<file path="src/rtl/run_det_sched_if.sv">
// Requester-side bus of the run detector scheduler: requests, frames, grants and results.
interface run_det_sched_if #(
    parameter int unsigned NREQ    = 4,
    parameter int unsigned FRAME_W = 8,
    parameter int unsigned ID_W    = $clog2(NREQ),
    parameter int unsigned CNT_W   = $clog2(FRAME_W + 1)
);
    logic [NREQ-1:0]         req;
    logic [NREQ*FRAME_W-1:0] data;
    logic [NREQ-1:0]         gnt;
    logic                    busy;
    logic                    done;
    logic [ID_W-1:0]         res_id;
    logic [FRAME_W-1:0]      res_mask;
    logic [CNT_W-1:0]        res_hits;

    modport master (
        output req, data,
        input  gnt, busy, done, res_id, res_mask, res_hits
    );

    modport slave (
        input  req, data,
        output gnt, busy, done, res_id, res_mask, res_hits
    );
endinterface

</file>
<file path="src/rtl/run_det_sched.sv">
// Round-robin scheduler sharing one serial 4-equal-bit run detector among NREQ requesters.
// Each granted frame is shifted MSB-first through a freshly cleared detector.
module run_det_sched #(
    parameter int unsigned NREQ    = 4,
    parameter int unsigned FRAME_W = 8,
    parameter int unsigned ID_W    = $clog2(NREQ),
    parameter int unsigned CNT_W   = $clog2(FRAME_W + 1)
) (
    input  logic             clk,
    input  logic             nReset,
    run_det_sched_if.slave   bus,
    output logic             det_rst_n,
    output logic             det_in,
    input  logic             det_out
);
    localparam int unsigned IDX_W = $clog2(FRAME_W);

    typedef enum logic [1:0] {
        ST_IDLE   = 2'd0,
        ST_CLEAR  = 2'd1,
        ST_SHIFT  = 2'd2,
        ST_REPORT = 2'd3
    } state_e;

    state_e             state_q, state_d;
    logic [ID_W-1:0]    rr_q, rr_d;
    logic [ID_W-1:0]    id_q, id_d;
    logic [FRAME_W-1:0] frame_q, frame_d;
    logic [IDX_W-1:0]   idx_q, idx_d;
    logic [FRAME_W-1:0] acc_q, acc_d;
    logic [NREQ-1:0]    gnt_q, gnt_d;
    logic               busy_q, busy_d;
    logic               done_q, done_d;
    logic               det_rst_n_q, det_rst_n_d;
    logic               det_in_q, det_in_d;
    logic [ID_W-1:0]    res_id_q, res_id_d;
    logic [FRAME_W-1:0] res_mask_q, res_mask_d;
    logic [CNT_W-1:0]   res_hits_q, res_hits_d;

    logic               found;
    logic [ID_W-1:0]    pick;
    logic [FRAME_W-1:0] frames [NREQ];

    for (genvar g = 0; g < NREQ; g++) begin : g_frames
        assign frames[g] = bus.data[g*FRAME_W +: FRAME_W];
    end

    function automatic logic [CNT_W-1:0] popcnt(input logic [FRAME_W-1:0] v);
        logic [CNT_W-1:0] c;
        c = '0;
        for (int unsigned i = 0; i < FRAME_W; i++) begin
            c = c + CNT_W'(v[i]);
        end
        return c;
    endfunction

    // First set request at or above the rotation pointer, wrapping around.
    always_comb begin
        int unsigned j;
        j     = 0;
        found = 1'b0;
        pick  = '0;
        for (int unsigned i = 0; i < NREQ; i++) begin
            j = 32'(rr_q) + i;
            if (j >= NREQ) j = j - NREQ;
            if (!found && bus.req[ID_W'(j)]) begin
                found = 1'b1;
                pick  = ID_W'(j);
            end
        end
    end

    always_comb begin
        state_d     = state_q;
        rr_d        = rr_q;
        id_d        = id_q;
        frame_d     = frame_q;
        idx_d       = idx_q;
        acc_d       = acc_q;
        gnt_d       = '0;
        done_d      = 1'b0;
        det_rst_n_d = 1'b1;
        det_in_d    = det_in_q;
        res_id_d    = res_id_q;
        res_mask_d  = res_mask_q;
        res_hits_d  = res_hits_q;

        case (state_q)
            ST_IDLE: begin
                det_in_d = 1'b0;
                if (found) begin
                    state_d     = ST_CLEAR;
                    gnt_d[pick] = 1'b1;
                    frame_d     = frames[pick];
                    id_d        = pick;
                    rr_d        = (pick == ID_W'(NREQ - 1)) ? '0 : pick + 1'b1;
                    det_rst_n_d = 1'b0;
                end
            end
            ST_CLEAR: begin
                state_d  = ST_SHIFT;
                det_in_d = frame_q[FRAME_W-1];
                frame_d  = frame_q << 1;
                idx_d    = IDX_W'(FRAME_W - 1);
                acc_d    = '0;
            end
            ST_SHIFT: begin
                // det_out is Mealy on the bit currently presented, so sample before advancing.
                acc_d[idx_q] = det_out;
                det_in_d     = frame_q[FRAME_W-1];
                frame_d      = frame_q << 1;
                idx_d        = idx_q - 1'b1;
                if (idx_q == '0) begin
                    state_d    = ST_REPORT;
                    done_d     = 1'b1;
                    res_id_d   = id_q;
                    res_mask_d = acc_d;
                    res_hits_d = popcnt(acc_d);
                end
            end
            ST_REPORT: begin
                state_d  = ST_IDLE;
                det_in_d = 1'b0;
            end
            default: begin
                state_d  = ST_IDLE;
                det_in_d = 1'b0;
            end
        endcase

        busy_d = (state_d != ST_IDLE);
    end

    always_ff @(posedge clk or negedge nReset) begin
        if (!nReset) begin
            state_q     <= ST_IDLE;
            rr_q        <= '0;
            id_q        <= '0;
            frame_q     <= '0;
            idx_q       <= '0;
            acc_q       <= '0;
            gnt_q       <= '0;
            busy_q      <= 1'b0;
            done_q      <= 1'b0;
            det_rst_n_q <= 1'b0;
            det_in_q    <= 1'b0;
            res_id_q    <= '0;
            res_mask_q  <= '0;
            res_hits_q  <= '0;
        end else begin
            state_q     <= state_d;
            rr_q        <= rr_d;
            id_q        <= id_d;
            frame_q     <= frame_d;
            idx_q       <= idx_d;
            acc_q       <= acc_d;
            gnt_q       <= gnt_d;
            busy_q      <= busy_d;
            done_q      <= done_d;
            det_rst_n_q <= det_rst_n_d;
            det_in_q    <= det_in_d;
            res_id_q    <= res_id_d;
            res_mask_q  <= res_mask_d;
            res_hits_q  <= res_hits_d;
        end
    end

    assign bus.gnt      = gnt_q;
    assign bus.busy     = busy_q;
    assign bus.done     = done_q;
    assign bus.res_id   = res_id_q;
    assign bus.res_mask = res_mask_q;
    assign bus.res_hits = res_hits_q;
    assign det_rst_n    = det_rst_n_q;
    assign det_in       = det_in_q;

endmodule

</file>
<file path="src/flat_wrapper.sv">
// flat-port wrapper written by rule: the top's interface ports become plain ports
module run_det_sched_flat 
#(
    parameter int unsigned NREQ    = 4,
    parameter int unsigned FRAME_W = 8,
    parameter int unsigned ID_W    = $clog2(NREQ),
    parameter int unsigned CNT_W   = $clog2(FRAME_W + 1)
)
  (clk, nReset, det_rst_n, det_in, det_out, bus_req, bus_data, bus_gnt, bus_busy, bus_done, bus_res_id, bus_res_mask, bus_res_hits);
  run_det_sched_if #(.NREQ(NREQ), .FRAME_W(FRAME_W), .ID_W(ID_W), .CNT_W(CNT_W)) bus_i ();
  input  logic clk;
  input  logic nReset;
  output logic det_rst_n;
  output logic det_in;
  input  logic det_out;
  input wire logic [$bits(bus_i.req)-1:0] bus_req;
  input wire logic [$bits(bus_i.data)-1:0] bus_data;
  output wire logic [$bits(bus_i.gnt)-1:0] bus_gnt;
  output wire logic [$bits(bus_i.busy)-1:0] bus_busy;
  output wire logic [$bits(bus_i.done)-1:0] bus_done;
  output wire logic [$bits(bus_i.res_id)-1:0] bus_res_id;
  output wire logic [$bits(bus_i.res_mask)-1:0] bus_res_mask;
  output wire logic [$bits(bus_i.res_hits)-1:0] bus_res_hits;
  assign bus_i.req = bus_req;
  assign bus_i.data = bus_data;
  assign bus_gnt = bus_i.gnt;
  assign bus_busy = bus_i.busy;
  assign bus_done = bus_i.done;
  assign bus_res_id = bus_i.res_id;
  assign bus_res_mask = bus_i.res_mask;
  assign bus_res_hits = bus_i.res_hits;
  run_det_sched #(.NREQ(NREQ), .FRAME_W(FRAME_W), .ID_W(ID_W), .CNT_W(CNT_W)) u_core (.clk(clk), .nReset(nReset), .bus(bus_i), .det_rst_n(det_rst_n), .det_in(det_in), .det_out(det_out));
endmodule
</file>
<file path="config.mk">
export PLATFORM = asap7
export DESIGN_NAME = run_det_sched_flat
export DESIGN_NICKNAME = d
export VERILOG_FILES = /design/src/rtl/run_det_sched_if.sv /design/src/rtl/run_det_sched.sv /design/src/flat_wrapper.sv
export SDC_FILE = /design/constraint.sdc
export NUM_CORES = 1
export LEC_CHECK = 0
export BUFFER_PORTS_ARGS = -buffer_cell BUFx2_ASAP7_75t_R
export CAP_MARGIN = 20
export CORE_UTILIZATION = 63
export CORNER = TC
export CTS_BUF_LIST = BUFx4_ASAP7_75t_R BUFx8_ASAP7_75t_R
export DETAILED_ROUTE_END_ITERATION = 7
export GPL_TIMING_DRIVEN = 0
export PLACE_DENSITY = 0.89
export RECOVER_POWER = 100
export SYNTH_ARGS = -nofsm -noshare
export SYNTH_HDL_FRONTEND = slang
export SYNTH_SLANG_ARGS = --single-unit
</file>
<file path="constraint.sdc">
# times in ps, capacitances in fF
create_clock -name clk -period 790 [get_ports clk]
set_input_delay 0 -clock clk [delete_from_list [all_inputs] [get_ports clk]]
set_output_delay 0 -clock clk [all_outputs]
set_load 5 [all_outputs]
</file>
Word level (Yosys, flattened, before mapping)

Index checks and enable logic that the tools add are counted.

Word-level logic and storage cells: 110
ROM bits: 0
Register bits after elaboration: 47
Memory bits (writable): 0
Memories: 0
Latch bits: 0

Mux-type cells: 43
Multiply operators: 0
Bitwise logic cells: 1
Equal/unequal tests: 5
$lt $le $gt $ge: 13
$add $sub $neg: 16
Divide/modulo/power cells: 0
Reductions and logical operators: 18
Shift operators: 0

Operator list:

| operator                                                           | number |
|---|---|
| one-hot mux 8 bit (2 select lines)                                 | 2 |
| adder 4 x 1 -> 4 bit                                               | 6 |
| two-way mux 8 bit                                                  | 3 |
| two-way mux 2 bit                                                  | 11 |
| binary-select mux 8 bit (select 2 bit)                             | 1 |
| less-than comparator 2 x 3 -> 1 bit (second input constant)        | 5 |
| two-way mux 1 bit                                                  | 14 |
| greater-or-equal comparator 3 bit (second input constant)          | 4 |
| binary-select mux 1 bit (select 2 bit)                             | 4 |
| bitwise mux 8 bit                                                  | 1 |
| two-way mux 4 bit                                                  | 2 |
| one-hot mux 2 bit (4 select lines)                                 | 1 |
| subtractor 2 x 1 -> 2 bit (second input constant)                  | 4 |
| adder 2 x 2 -> 3 bit (second input constant)                       | 2 |
| equality test 2 bit (second input constant)                        | 3 |
| one-hot mux 3 bit (2 select lines)                                 | 1 |
| AND reduction 2 bit                                                | 3 |
| nonzero test 2 bit                                                 | 3 |
| logical AND 1 bit                                                  | 5 |
| less-than comparator 3 x 4 -> 1 bit (second input constant)        | 1 |
| OR reduction 2 bit                                                 | 2 |
| adder 2 x 1 -> 3 bit (second input constant)                       | 1 |
| demux 1 bit (select 3 bit)                                         | 1 |
| greater-or-equal comparator 2 x 3 -> 1 bit (second input constant) | 1 |
| 13 further kinds                                                   | 15 |

Longest topological paths before layout

Gate-level depths: netlist of the first run.

Word-level depth: 20
Depth in mapped cells: 14
Depth with buffers taken out: 14

Worst setup path after synthesis of the first run

Ideal clock, no wire load.

Path kind: flip-flop to flip-flop
From: register u_core.idx_q[0]
To: register u_core.res_hits_q[2] (netlist: u_core.bus.res_hits[2])
Stages on the path, launching flop included: 15
Path slack: 238.8 ps
Path buffers: 1
Arrival time: 532.2 ps
Cells stage by stage: DFFASRHQNx1 > BUFx2 > AND3x1 > NOR2x1 > AO21x1 > XNOR2x2 > FAx1 > FAx1 > INVx1 > FAx1 > INVx1 > AND3x1 > AO21x1 > AND2x2 > OA31x2

Longest elaborated chain between the ends: 12
Elaborated cells on any way between the ends: 15
Those cells by class: add/sub (7); order compare (2); mux (3); reduce/logical (3)

RTL lines:

| what                                                                                                                    | RTL line             | source |
|---|---|---|
| start: declaration                                                                                                      | run_det_sched.sv:29  | `logic [IDX_W-1:0] idx_q, idx_d;` |
| start signal: assignment                                                                                                | run_det_sched.sv:155 | `idx_q <= idx_d;` |
| less-than comparator 3 x 4 -> 1 bit (not written as such) or greater-or-equal comparator 3 x 1 -> 1 bit (tied branches) | run_det_sched.sv:109 | `acc_d[idx_q] = det_out;` |
| logical AND 1 bit (not written as such)                                                                                 | run_det_sched.sv:109 |  |
| two-way mux 1 bit (not written as such)                                                                                 | run_det_sched.sv:109 |  |
| demux 1 bit (select 3 bit)                                                                                              | run_det_sched.sv:109 |  |
| bitwise mux 8 bit                                                                                                       | run_det_sched.sv:109 |  |
| adder 1 x 1 -> 2 bit                                                                                                    | run_det_sched.sv:52  | `c = c + CNT_W'(v[i]);` |
| adder 4 x 1 -> 4 bit (6 in a row)                                                                                       | run_det_sched.sv:52  |  |
| end signal: assignment                                                                                                  | run_det_sched.sv:164 | `res_hits_q <= res_hits_d;` |
| end: declaration                                                                                                        | run_det_sched.sv:38  | `logic [CNT_W-1:0] res_hits_q, res_hits_d;` |

Parallel ways exist; a longest one is shown, timed or not.
A chain may end at the register's enable or synchronous reset.

Worst setup path after layout of the first run

Same ends and word-level chain as after synthesis.

==> results of run 1 <==
[cell usage after synthesis (all sizes together)]
master / number / area, um^2
INV: 53 / 2.32
DFFASRHQN: 47 / 17.8
AND2: 39 / 3.70
AO21: 32 / 2.80
OR3: 27 / 2.36
NAND2: 24 / 2.16
BUF: 19 / 1.71
NOR2: 18 / 1.57
OA21: 16 / 1.63
AND3: 9 / 0.787
OA211: 9 / 1.05
AO32: 8 / 0.933
OR2: 7 / 0.612
XNOR2: 7 / 1.12
AOI21: 4 / 0.467
FA: 3 / 0.612
OAI21: 3 / 0.350
AND4: 2 / 0.204
AO221: 2 / 0.292
OR4: 2 / 0.204
AO31: 1 / 0.233
AO33: 1 / 0.146
AOI211: 1 / 0.175
AOI221: 1 / 0.204
NOR3: 1 / 0.160
OA22: 1 / 0.146
OA31: 1 / 0.219
OAI22: 1 / 0.146
TIEHI: 1 / 0.0437
[critical path: stages, from the launching register on]
cell and delay, ps:
DFFASRHQNx1 78, BUFx2 43, AND3x1 36, NOR2x1 12, AO21x1 28, XNOR2x2 30, FAx1 81, FAx1 84
INVx1 20, FAx1 42, INVx1 32, AND3x1 30, AO21x1 16, AND2x2 21, OA31x2 25
[placed cells by master (no fill, tap or decap), types with 2 or more instances in the layout]
cell,count
AO21x1,32
OR4x1,2
OA21x2,16
AO221x1,2
AO32x1,8
OR2x2,7
TIEHIx1,47
DFFASRHQNx1,47
INVx1,53
NAND2x1,24
NOR2x1,18
AOI21x1,4
OR3x1,27
AND4x1,2
BUFx4,5
AND2x4,5
AND2x2,34
BUFx2,89
OAI21x1,3
FAx1,3
AND3x1,9
OA211x2,9
XNOR2x2,7
[per-stage QoR]
step                setup slack, ps  cells  hold slack [ps]  power (mW)  util (%)
floorplan                       239    386            -21.2       0.467         -
global placement                209    506             44.9       0.510      77.7
detailed placement              203    506             45.2       0.516      77.7
CTS                             196    524             2.23       0.554      79.8
global route                    172    524             2.31       0.571      79.3
finish                          196    524           -0.969       0.549      79.3
[cells by family after synthesis]
family | after synthesis
AOI/OAI and AO/OA | 81
xor gates and xnor gates | 7
adders and majority gates | 3
buffers and inverters | 72
DFF | 47
other | 1
and+or+nand+nor | 129
[power groups by stage]
stage / registers, mW / clock network, mW / logic (mW)
final: 0.133 / 0.0368 / 0.379
after global routing: 0.135 / 0.0392 / 0.396
after CTS: 0.133 / 0.0370 / 0.384
after detailed placement: 0.135 / 0 / 0.381
after global placement: 0.135 / 0 / 0.375
after floorplan: 0.133 / 0 / 0.334
[final timing paths]
path                                        start                endpoint
min in group clk                     bus_data[24]       u_core.frame_q[0]
max in group asynchronous                  nReset  u_core.bus.res_mask[2]
worst min-delay path                       nReset          u_core.id_q[0]
worst min register to register  u_core.frame_q[7]           u_core.det_in
worst max-delay path              u_core.idx_q[0]  u_core.bus.res_hits[2]
worst max register to register    u_core.idx_q[0]  u_core.bus.res_hits[2]
[registers in the layout, indices dropped and copies added (netlist names)]
signal,count
u_core.rr_q,2
u_core.det_rst_n,1
u_core.bus.busy,1
u_core.bus.done,1
u_core.idx_q,3
u_core.bus.res_id,2
u_core.bus.res_mask,8
u_core.acc_q,8
u_core.state_q,2
u_core.frame_q,8
u_core.bus.res_hits,4
u_core.id_q,2
u_core.det_in,1
u_core.bus.gnt,4
[cell type report]
cell class | instances | area share, %
well taps | 60 | 3.28
plain buffers | 19 | 2.59
flip-flops and latches | 47 | 33.4
clock buffers | 5 | 0.956
inverters | 53 | 4.34
clock inverters | 3 | 0.437
repair buffers | 70 | 9.56
multi-input cells | 220 | 41.6
tie cells | 47 | 3.85
[routing by layer]
metal / global-route usage (%) / up-vias
M6: 0 / 0
M4: 2.34 / 40
M1: - / 1305
M3: 20.9 / 262
M2: 22.8 / 1789
M5: 3.13 / 0
M7: 0 / -
==> results.md, run 1 <==
- The run finished, with violations left.
- The checks that failed: hold timing.
- The HPWL after detailed placement is 645 um.
- Summed over all failing endpoints, the final setup total negative slack is 0 ps.
- Entering global routing, the biggest net connects 26 pins.
- The sink count of the clock tree is 47.
- At the worst endpoint, the arrival time is 636 ps.
- From synthesis to final layout, the design area changed by 20.9%.
- The share of post-route cells with drive strength above 1 is 38.6%.
- Combinational cells account for just under 70% of the total power.
- Routability-driven placement finished with a final weighted congestion of approximately 0.56.
- After detailed routing, the M4 layer carries 103 um of wire.
- The number of hold buffers added after CTS was 10.
- The floorplan core area is roughly 67 um^2.
- For this run, the top clock speed supported by timing is ~1700 MHz.
- The cell area after placement is 52.3 um^2.
- Global routing finished with a remaining overflow of 0.
- Once the floorplan was initialized, standard cells occupied approximately 66% of the core.
- The M3 routed wirelength is 420 um.
- The adder-cell share of the synthesized area is under 10%.
- The DRC violation count after routing is 0.
- The kind of launch point of the worst setup path is a flop.
- The number of input and output port buffers inserted is 60.
- TritonCTS built the clock tree.
- The count of vias placed by the detailed router is 3396.
- Of all nets on the critical path, the largest fanout is 10.
- The number of antenna cells inserted is 0.
- For the worst setup path, the data required time is 832 ps.
- The dominant combinational cell family by area after synthesis is simple AND/OR/NAND/NOR gates.
- The clock transition at the registers of the reported paths is between 20 and 30 ps.
- The count of cell types in the netlist is 34.
- The synthesized-area fraction occupied by xor and xnor cells is 2.54%.
- 61 I/O pins were placed.
- The total length of routed wires is between 800 and 900 um.
- The mapped netlist covers 44.2 um^2.
- The part of the Yosys area used for sequential elements is 40.3%.
- The maximum VDD drop is between 2 and 3 mV.
- The final instance area is 53.4 um^2.
- The capturing element type of the critical path is a flop.
- The global-route wire length before repair is 1450 um.
- On the final layout, the worst hold slack is -0.969 ps.
- The leakage power summed over all cells is about 36 nW.
- The synthesized netlist devotes 19.9% of its cell area to compound gates.
- The maximum buffer depth of the clock tree is 2.
- The horizontal extent of the die is 10.4 um.
- The global-route total usage across every layer is about a tenth.
- Setup repair after global routing left no endpoint under its margin.
- Clock tree synthesis inserted a total of 5 buffers.
- In this run the tightest slew margin relative to its limit is 65.3%.
- The iteration-0 DRC count of the detailed router is 96.
- Across the routed clock network, the largest skew measured is approximately 4 ps.
- The pre-antenna-repair detailed-routing pass consisted of 4 iterations.
- Clock tree synthesis selected as its root buffer the cell BUFx4.
- The number of synthesis warnings is 1.
- The multi-input combinational cells in the finished layout cover a total of 22.2 um^2.
- The via density per instance is 6.48.
- Across the whole layout, storage elements account for 17.8 um^2.
- The detailed router used layers up to and including M5.
- The path class of the tightest hold or removal check is in2async.
- The clock network accounts for between 6 and 7% of the total power.
- The critical path is of the reg2reg type.
- For this design the total switching power over the nets is 243 uW.
- The count of pins over their slew limit is 0.
- The average footprint of a synthesized cell is 0.130 um^2.
- For the pin with the worst max-slew slack, the measured transition is 111 ps.
- The buffer count from post-CTS setup fixing is 0.
- Max-cap violations in this run came to 0.
- The worst register-to-register path has a depth of 14.
- The share of the cycle needed by the critical path after routing is 75.2%.
- The total power per unit cell area is 10300 nW/um^2.
- The area share of and/or/nand/nor cells after synthesis is 26.6%.
- Across all register-to-register paths, the minimum setup slack is 196 ps.
- In this run the core area contains 30 standard-cell rows.
- The number of global-route vias before repair is between 3000 and 4000.
- The die covers 108 um^2.
- The post-cts sizing count is 0.
- The remaining antenna violation count is 0.
- The switching share of power is 44.3%.
- The overall die height is 10.4 um.
- The worst path in the final design needs a cycle of 594 ps, including I/O delays and setup.
- Counting the fill cells in the layout gives 344.
- The synthesized design contains 47 register bits.
- The total number of H-tree levels is 2.
- The routed wire length per instance is 1.60 um.
- After the last flow step, the layout net total stands at 505.
- For this block, wires on M2 add up to 280 um.
- The insertion delay to the later sink of the worst-skew pair is slightly below 60 ps.
- The number of hold-slack violations in the final timing report is 1.
- Internal power comes to 306 uW.
- The total setup violations reported at the end of the flow is 0.
- The gate count after technology mapping is between 300 and 400.
- Of the total power, registers draw around a quarter.
Power figures use the tool's default switching activity.
==> run 2: changes to the inputs <==
- ABC_AREA: unset -> 1
- CORE_UTILIZATION: 63 -> 59
- PLACE_DENSITY: 0.89 -> 0.84
- clock period: 790 -> 550 ps (I/O delays scaled with it)
==> run 2 against run 1 <==
Net effect:
- the flow still finishes with violations (hold timing)
- clock skew up 0.37 ps
- sequential share of layout area down 3.8 points
- utilization down 4.3 points
- register-to-register slack worse by 170 ps
- routed wire length up 3.6%
- die area up 14%
- fmax up 14%
- clock-buffer cell count unchanged
- global-route usage down 0.88 points
- flip-flop and latch count unchanged
- combinational power up 85%
- cell count up 17%
- critical endpoint is now u_core.bus.res_hits[3]
- largest cell class unchanged
- largest power group unchanged
==> results.md, run 2 <==
- The clock transition at the registers of the reported paths is 28 ps (about the same).
- The cell area after placement is 57.0 um^2 (+8.9%).
- The maximum number of pins on one net before global-route repair is 48 (+85%).
- The via density per instance was 5.78 (-11%).
- The net switching power of the design is 488 uW (+100%).
- The worst setup path is of the reg2reg kind.
- The M3 layer usage reported by global route is 21.2% (+0.29 points).
- By count the netlist is led by INVx1, NAND2x1, DFFASRHQNx1, NOR2x1, OAI21x1.
- The setup clock skew after layout was 4.33 ps (+0.370 ps).
- The overall die height is 11.1 um (+6.8%).
- The number of input and output port buffers inserted came to 60 (unchanged).
- Setup repair after global routing left no endpoint under its margin.
- The number of rows in the core area is 33 (+10%).
- The number of global-route vias before repair came to 3578 (+9.0%).
- The data arrival at the endpoint of the critical path was 565 ps (-71 ps).
- Of all cell types, the one taking the most synthesized area is DFFASRHQNx1.
- The final worst hold slack is -0.736 ps (+0.234 ps).
- The maximum buffer depth of the clock tree is 2 (unchanged).
- The sink count of the clock tree is 47 (unchanged).
- The fill cell instance count of the final layout is 431 (+25%).
- The maximum fanout count along the critical path is 5 (-5).
- The number of nets at the end of the flow is 590 (+17%).
- The overall die area is 123 um^2 (+14%).
- The horizontal extent of the die was 11.1 um (+6.8%).
- The transition at the pin with the smallest max-transition slack was 218 ps (+107 ps).
- The placer congestion estimate is 0.533 (-4.5%).
- The post-route worst setup slack is 27.3 ps (-169 ps).
- The global-route total usage across every layer is 9.22% (-0.88 points).
- The total area of multi-input combinational cells is 25.5 um^2 (+14%).
- The setup TNS is 0 ps (unchanged).
- The headroom to the max-slew limit was 31.8% (-33 points).
- INVx1 is the most common cell in the netlist.
- The final instance area is 60.3 um^2 (+13%).
- The iteration-0 DRC count of the detailed router is 67 (-30%).
- The floorplan core area was 80.4 um^2 (+19%).
- For this run, the leading register cell type out of synthesis is DFFASRHQNx1.
- The M4 layer usage reported by global route was 2.69% (+0.35 points).
- The insertion delay to the later sink of the worst-skew pair came to 58 ps (about the same).
- The part of the Yosys area used for sequential elements is 36.6% (-3.7 points).
- STA classifies the critical path endpoint as a flop.
- The count of pins over their slew limit is 0 (unchanged).
- The worst setup path is launched from a flop.
- The post-synthesis sequential element count is 47 (unchanged).
- The switching share of power is 52.0% (+7.7 points).
- The count of cell types in the netlist was 29 (-15%).
- Clock tree synthesis selected as its root buffer the cell BUFx4.
- The M2 capacity usage during global routing is 18.2% (-4.6 points).
- The endpoint required time on the critical path is 592 ps (-240 ps).
- The routed wire length per instance came to 1.41 um (-12%).
- The TritonCTS buffer count is 5 (unchanged).
- The count of vias placed by the detailed router is 3555 (+4.7%).
- The clock tree from TritonCTS is done.
- The number of optimization iterations in the first detailed-route pass is 3 (-1).
- The number of synthesis warnings is 1 (unchanged).
- The proportion of synthesized flip-flops having asynchronous set or reset is 100% (unchanged).
- The initial standard-cell utilization of the core is 60.6% (-5.0 points).
- The gate count after technology mapping is 397 (+17%).
- The number of hold-slack violations in the final timing report was 2 (+1).
- The global-route wire length before repair is 1500 um (+3.4%).
- The run finished, with violations left.
- The number of cell instances on the worst register-to-register path is 13 (-1).
- The remaining antenna violation count is 0 (unchanged).
- The clock network fraction of total power is 5.6% (-1.1 points).
- The area used by sequential logic in the layout is 17.8 um^2 (unchanged).
- The leading cell type in the layout, fill and taps excluded is BUFx2.
- The maximum VDD drop came to 4.33 mV (+59%).
- The final period demand of the worst path is 523 ps (-71.1 ps).
- The global-route congestion overflow total was 0 (unchanged).
- The estimated wirelength of the detail-placed design is 686 um (+6.3%).
- The share of total power in combinational logic was 74.8% (+5.8 points).
- The number of antenna cells inserted came to 0 (unchanged).
- The leakage power summed over all cells came to 39.2 nW (+8.4%).
- The total number of H-tree levels came to 2 (unchanged).
- The proportion of power drawn by flip-flops and latches is 19.6% (-4.6 points).
- The summed instance area of the synthesized netlist came to 48.7 um^2 (+10%).
- The average footprint of a synthesized cell came to 0.123 um^2 (-5.7%).
- The total length of routed wires came to 867 um (+3.6%).
- The core utilization of the finished layout is 75.0% (-4.3 points).
- Yosys attributes the largest share of cell area to DFFASRHQNx1, NAND2x1, OAI21x1, NOR2x1, INVx1.
- The share of the cycle needed by the critical path after routing is 95.0% (+20 points).
- The area fraction of the dominant cell type after synthesis is 36.6% (-3.7 points).
- The final reports fail on hold timing.
- The internal power consumption was 449 uW (+47%).
- The total setup violations reported at the end of the flow was 0 (unchanged).
- The setup slack after placement came to 11.5 ps (-191 ps).
- The share of post-route cells with drive strength above 1 is 27.0% (-12 points).
- The maximum clock frequency is 1910 MHz (+14%).
- The library cells used most frequently in the layout, excluding fill and tap cells, are BUFx2, INVx1, NAND2x1.
- The most crowded layer after global routing is M3.
- The top-level I/O count is 61 (unchanged).
- The total power per unit cell area is 15500 nW/um^2 (+51%).
- The max-cap check violation count was 0 (unchanged).
- The DRC violation count after routing is 0 (unchanged).
- From synthesis to final layout, the design area changed by 23.9%.
- The tightest min-delay check is of the in2async type.
## run 2: cell count changes in the layout (fill, tap and decap cells not counted), sizes merged, moves of 5 or more
cell	change
AND2	-26
AND3	-5
AOI21	+15
BUF	+25
INV	+32
NAND2	+35
NAND3	+9
NOR2	+30
OA21	-13
OA211	-9
OAI21	+35
OR2	-6
OR3	-23
XNOR2	-6
## run 2: final timing paths
check | to | from | slack [ps]
setup / recovery | u_core.bus.res_hits[3] | u_core.idx_q[1] | 27
hold / removal | u_core.bus.done | nReset | -0.7
setup reg to reg | u_core.bus.res_hits[3] | u_core.idx_q[1] | 27
hold reg to reg | u_core.bus.res_mask[0] | u_core.bus.res_mask[0] | 55
max in group asynchronous | u_core.acc_q[6] | nReset | 494
min in group clk | u_core.frame_q[7] | bus_data[23] | 0.2
## run 2: timing repair
item	4_1_cts	5_1_grt
hold buffers	36	0
endpoints found under the hold margin	56	0
resized for setup	0	2
setup buffers	0	2
endpoints found under the setup margin	0	2
## run 2: area by class of cell
cell class | count | share of cell area [%]
Buffer | 16 | 2.30
Clock buffer | 5 | 0.847
Clock inverter | 3 | 0.387
Inverter | 85 | 6.17
Multi-Input combinational cell | 248 | 42.2
Sequential cell | 47 | 29.6
Tap cell | 66 | 3.19
Tie cell | 47 | 3.41
Timing Repair Buffer | 98 | 11.9
## run 2: cell families after synthesis
kind of cell / after synthesis / share of synthesized area (%)
other cells: 1 / 0.0899
simple gates: 139 / 27.2
buf+inv: 101 / 10.9
xor+xnor: 3 / 0.989
flops: 47 / 36.6
fa+ha+maj: 3 / 1.26
compound gates: 103 / 23.0
## run 2: metal layers
metal,vias up,wire length [um]
M3,161,480
M4,24,69
M5,0,21
M6,0,0
M2,1895,295
M1,1475,-
M7,-,0
## run 2: power by group through the flow
| stage | registers, mW | clock network [mW] | logic, mW |
|---|---|---|---|
| after CTS | 0.185 | 0.0531 | 0.701 |
| after floorplan | 0.185 | 0 | 0.574 |
| after detailed placement | 0.188 | 0 | 0.655 |
| final | 0.184 | 0.0524 | 0.700 |
| after global routing | 0.187 | 0.0561 | 0.736 |
| after global placement | 0.187 | 0 | 0.646 |
## run 2: through the flow
stage | std cells | power [mW]
after global placement | 569 | 0.833
after detailed placement | 569 | 0.843
after CTS | 613 | 0.939
after global routing | 615 | 0.979
final | 615 | 0.937
after floorplan | 443 | 0.759
## run 2: worst max-delay path, stage by stage, from the launching register on
cell and delay [ps]:
DFFASRHQNx1 77, INVx1 24, OR3x1 46, NAND2x1 21, OAI21x1 22, XOR2x2 42
FAx1 66, FAx1 74, INVx1 21, FAx1 32, INVx1 21, OAI21x1 19
OAI21x1 18, AND2x2 24
==> run 3: changes to the inputs <==
- RECOVER_POWER: 100 -> unset
==> run 3 against run 2 <==
Net effect:
- critical path depth stayed put
- clock-buffer cell count stayed put
- worst hold slack better by 0.54 ps
- largest power group unchanged
- total power is 1.2% higher
- the run still ends with hold timing unresolved
==> results.md, run 3 (synthesized netlist as in run 2, its figures left out) <==
- The flow ran to the end, but the final reports show violations.
- The checks that failed: hold timing.
- The number of optimization iterations in the first detailed-route pass is 3 (unchanged).
- STA classifies the critical path endpoint as a flop.
- The total area of multi-input combinational cells is 25.5 um^2 (+0.23%).
- The horizontal extent of the die came to 11.1 um (unchanged).
- The overall die area is 123 um^2 (unchanged).
- The worst hold path belongs to the class in2async.
- The leading cell type in the layout, fill and taps excluded is BUFx2.
- The setup TNS is 0 ps (unchanged).
- The remaining antenna violation count is 0 (unchanged).
- The maximum VDD drop is 4.34 mV (+0.25%).
- The total setup violations reported at the end of the flow came to 0 (unchanged).
- The floorplan core area was 80.4 um^2 (unchanged).
- The maximum fanout count along the critical path is 5 (unchanged).
- The number of global-route vias before repair is 3578 (unchanged).
- The global-route total usage across every layer is 9.22% (unchanged).
- The most crowded layer after global routing is M3.
- The reg2reg setup slack is 28 ps (about the same).
- The number of nets at the end of the flow was 590 (unchanged).
- The routed wire length per instance is 1.41 um (+0.12%).
- The root buffer cell chosen for the clock tree is BUFx4.
- The library cells used most frequently in the layout, excluding fill and tap cells, are BUFx2, INVx1, NAND2x1.
- The sink count of the clock tree was 47 (unchanged).
- The signal on the critical path passes through INVx1 -> OR3x1 -> NAND2x1 -> OAI21x1 -> XOR2x2 -> FAx1 -> FAx1 -> INVx1 -> FAx1 -> INVx1 -> OAI21x1 -> OAI21x1 -> AND2x2.
- The leakage power summed over all cells was 39.6 nW (+1.2%).
- The clock transition at the registers of the reported paths is 28 ps (about the same).
- The headroom to the max-slew limit came to 32.3% (+0.49 points).
- The family with the most delay on the worst path is adder cells.
- The maximum buffer depth of the clock tree is 2 (unchanged).
- The placer congestion estimate was 0.533 (unchanged).
- The count of vias placed by the detailed router is 3578 (+0.65%).
- The transition at the pin with the smallest max-transition slack is 217 ps (-1.55 ps).
- The final period demand of the worst path is 522 ps (-0.464 ps).
- The setup clock skew after layout came to 4.03 ps (-0.299 ps).
- Setup repair after global routing left no endpoint under its margin.
- The number of cell instances on the worst register-to-register path was 13 (unchanged).
- The global-route wire length before repair is 1500 um (unchanged).
- The DRC violation count after routing came to 0 (unchanged).
- The M4 layer usage reported by global route came to 2.69% (unchanged).
- The M2 capacity usage during global routing is 18.2% (unchanged).
- The estimated wirelength of the detail-placed design is 686 um (unchanged).
- The core utilization of the finished layout is 75.3% (+0.33 points).
- The number of antenna cells inserted is 0 (unchanged).
- The number of input and output port buffers inserted was 60 (unchanged).
- The maximum number of pins on one net before global-route repair is 48 (unchanged).
- The via density per instance is 5.82 (+0.65%).
- The data arrival at the endpoint of the critical path was 565 ps (about the same).
- The TritonCTS buffer count came to 5 (unchanged).
- The total power per unit cell area is 15700 nW/um^2 (+0.74%).
- The cell at the slowest stage of the critical path is DFFASRHQNx1.
- The startpoint of the worst register-to-register path is u_core.idx_q[1].
- The global-route congestion overflow total is 0 (unchanged).
- The total length of routed wires is 868 um (+0.12%).
- The worst reg2reg path endpoint is u_core.bus.res_hits[3].
- The maximum clock frequency is 1920 MHz (about the same).
- The final instance area is 60.5 um^2 (+0.44%).
- The number of rows in the core area is 33 (unchanged).
- The area used by sequential logic in the layout is 17.8 um^2 (unchanged).
- The startpoint of the most critical setup path is u_core.idx_q[1].
- The initial standard-cell utilization of the core came to 60.6% (unchanged).
- The total number of H-tree levels is 2 (unchanged).
- The share of the cycle needed by the critical path after routing was 94.9% (about the same).
- The share of post-route cells with drive strength above 1 is 27.5% (+0.55 points).
- TritonCTS built the clock tree.
- The count of pins over their slew limit came to 0 (unchanged).
- The path type of the worst setup path is reg2reg.
- The M3 layer usage reported by global route is 21.2% (unchanged).
- The cell area after placement is 57.0 um^2 (unchanged).
- The overall die height was 11.1 um (unchanged).
- The iteration-0 DRC count of the detailed router came to 64 (-4.5%).
- STA classifies the critical path startpoint as a flop.
- The total chip power is 948 uW (+1.2%).
- The delay of the slowest critical-path stage is 76 ps (about the same).
- The area growth from synthesis to layout is 24.4%.
- The top-level I/O count is 61 (unchanged).
- The fill cell instance count of the final layout is 427 (-0.93%).
- The endpoint required time on the critical path is 592 ps (about the same).
- The number of hold-slack violations in the final timing report is 3 (+1).
- The sum of buffers and inverters on the critical path came to 3 (unchanged).
- The max-cap check violation count is 0 (unchanged).
- The insertion delay to the later sink of the worst-skew pair was 58 ps (about the same).
- The final worst hold slack is -0.200 ps (+0.536 ps).
==> run 3: cell count changes in the layout (fill, tap and decap cells not counted) <==
cell,delta
NAND2x2,+1
INVx3,+2
BUFx2,-2
NAND2x1,-1
INVx1,-2
BUFx6f,+2
==> run 3: worst max-delay path by stage <==
stage                                   endpoint  slack, ps  depth (start not counted)
final                     u_core.bus.res_hits[3]         28                         13
after global routing      u_core.bus.res_hits[3]          2                         13
after CTS                 u_core.bus.res_hits[3]          6                         14
after detailed placement  u_core.bus.res_hits[3]         12                         14
after global placement    u_core.bus.res_hits[3]         17                         14
after floorplan           u_core.bus.res_hits[3]         54                         14
==> run 3: power breakdown <==
group          switching, mW  total, mW  internal [mW]
clock                 0.0337     0.0525         0.0188
combinational          0.438      0.711          0.273
sequential            0.0204      0.184          0.164
==> run 3: what timing repair did <==
item / 4_1_cts / 5_1_grt
resized for setup: 0 / 2
setup buffers: 0 / 2
hold buffers: 36 / 0
hold endpoints to repair: 56 / 0
setup endpoints to repair: 0 / 2
==> run 3: layout make-up <==
type / count / area share, %
buffer: 16 / 2.53
timing repair buffer: 98 / 11.8
tie: 47 / 3.40
tap: 66 / 3.18
multi-input combinational: 248 / 42.1
clock inverter: 3 / 0.385
clock buffer: 5 / 0.843
sequential: 47 / 29.4
inverter: 85 / 6.24
==> run 3: worst register-to-register path, stage delays in order (launching register included) <==
cell,delay [ps]
DFFASRHQNx1,76
INVx1,25
OR3x1,46
NAND2x1,21
OAI21x1,22
XOR2x2,42
FAx1,66
FAx1,74
INVx1,21
FAx1,32
INVx1,21
OAI21x1,19
OAI21x1,18
AND2x2,24
==> run 3: layer usage <==
metal  wire length, um  vias to the layer above
M1                   -                     1475
M2                 295                     1909
M3                 478                      170
M4                  72                       24
M5                  21                        0
M6                   0                        0
M7                   0                        -
==> run 3: stage by stage <==
step,setup WS [ps],cells
4_1_cts,6.31,613
2_1_floorplan,54.3,443
3_3_place_gp,17.5,569
5_1_grt,2.39,615
6_report,27.8,615
3_5_place_dp,11.5,569
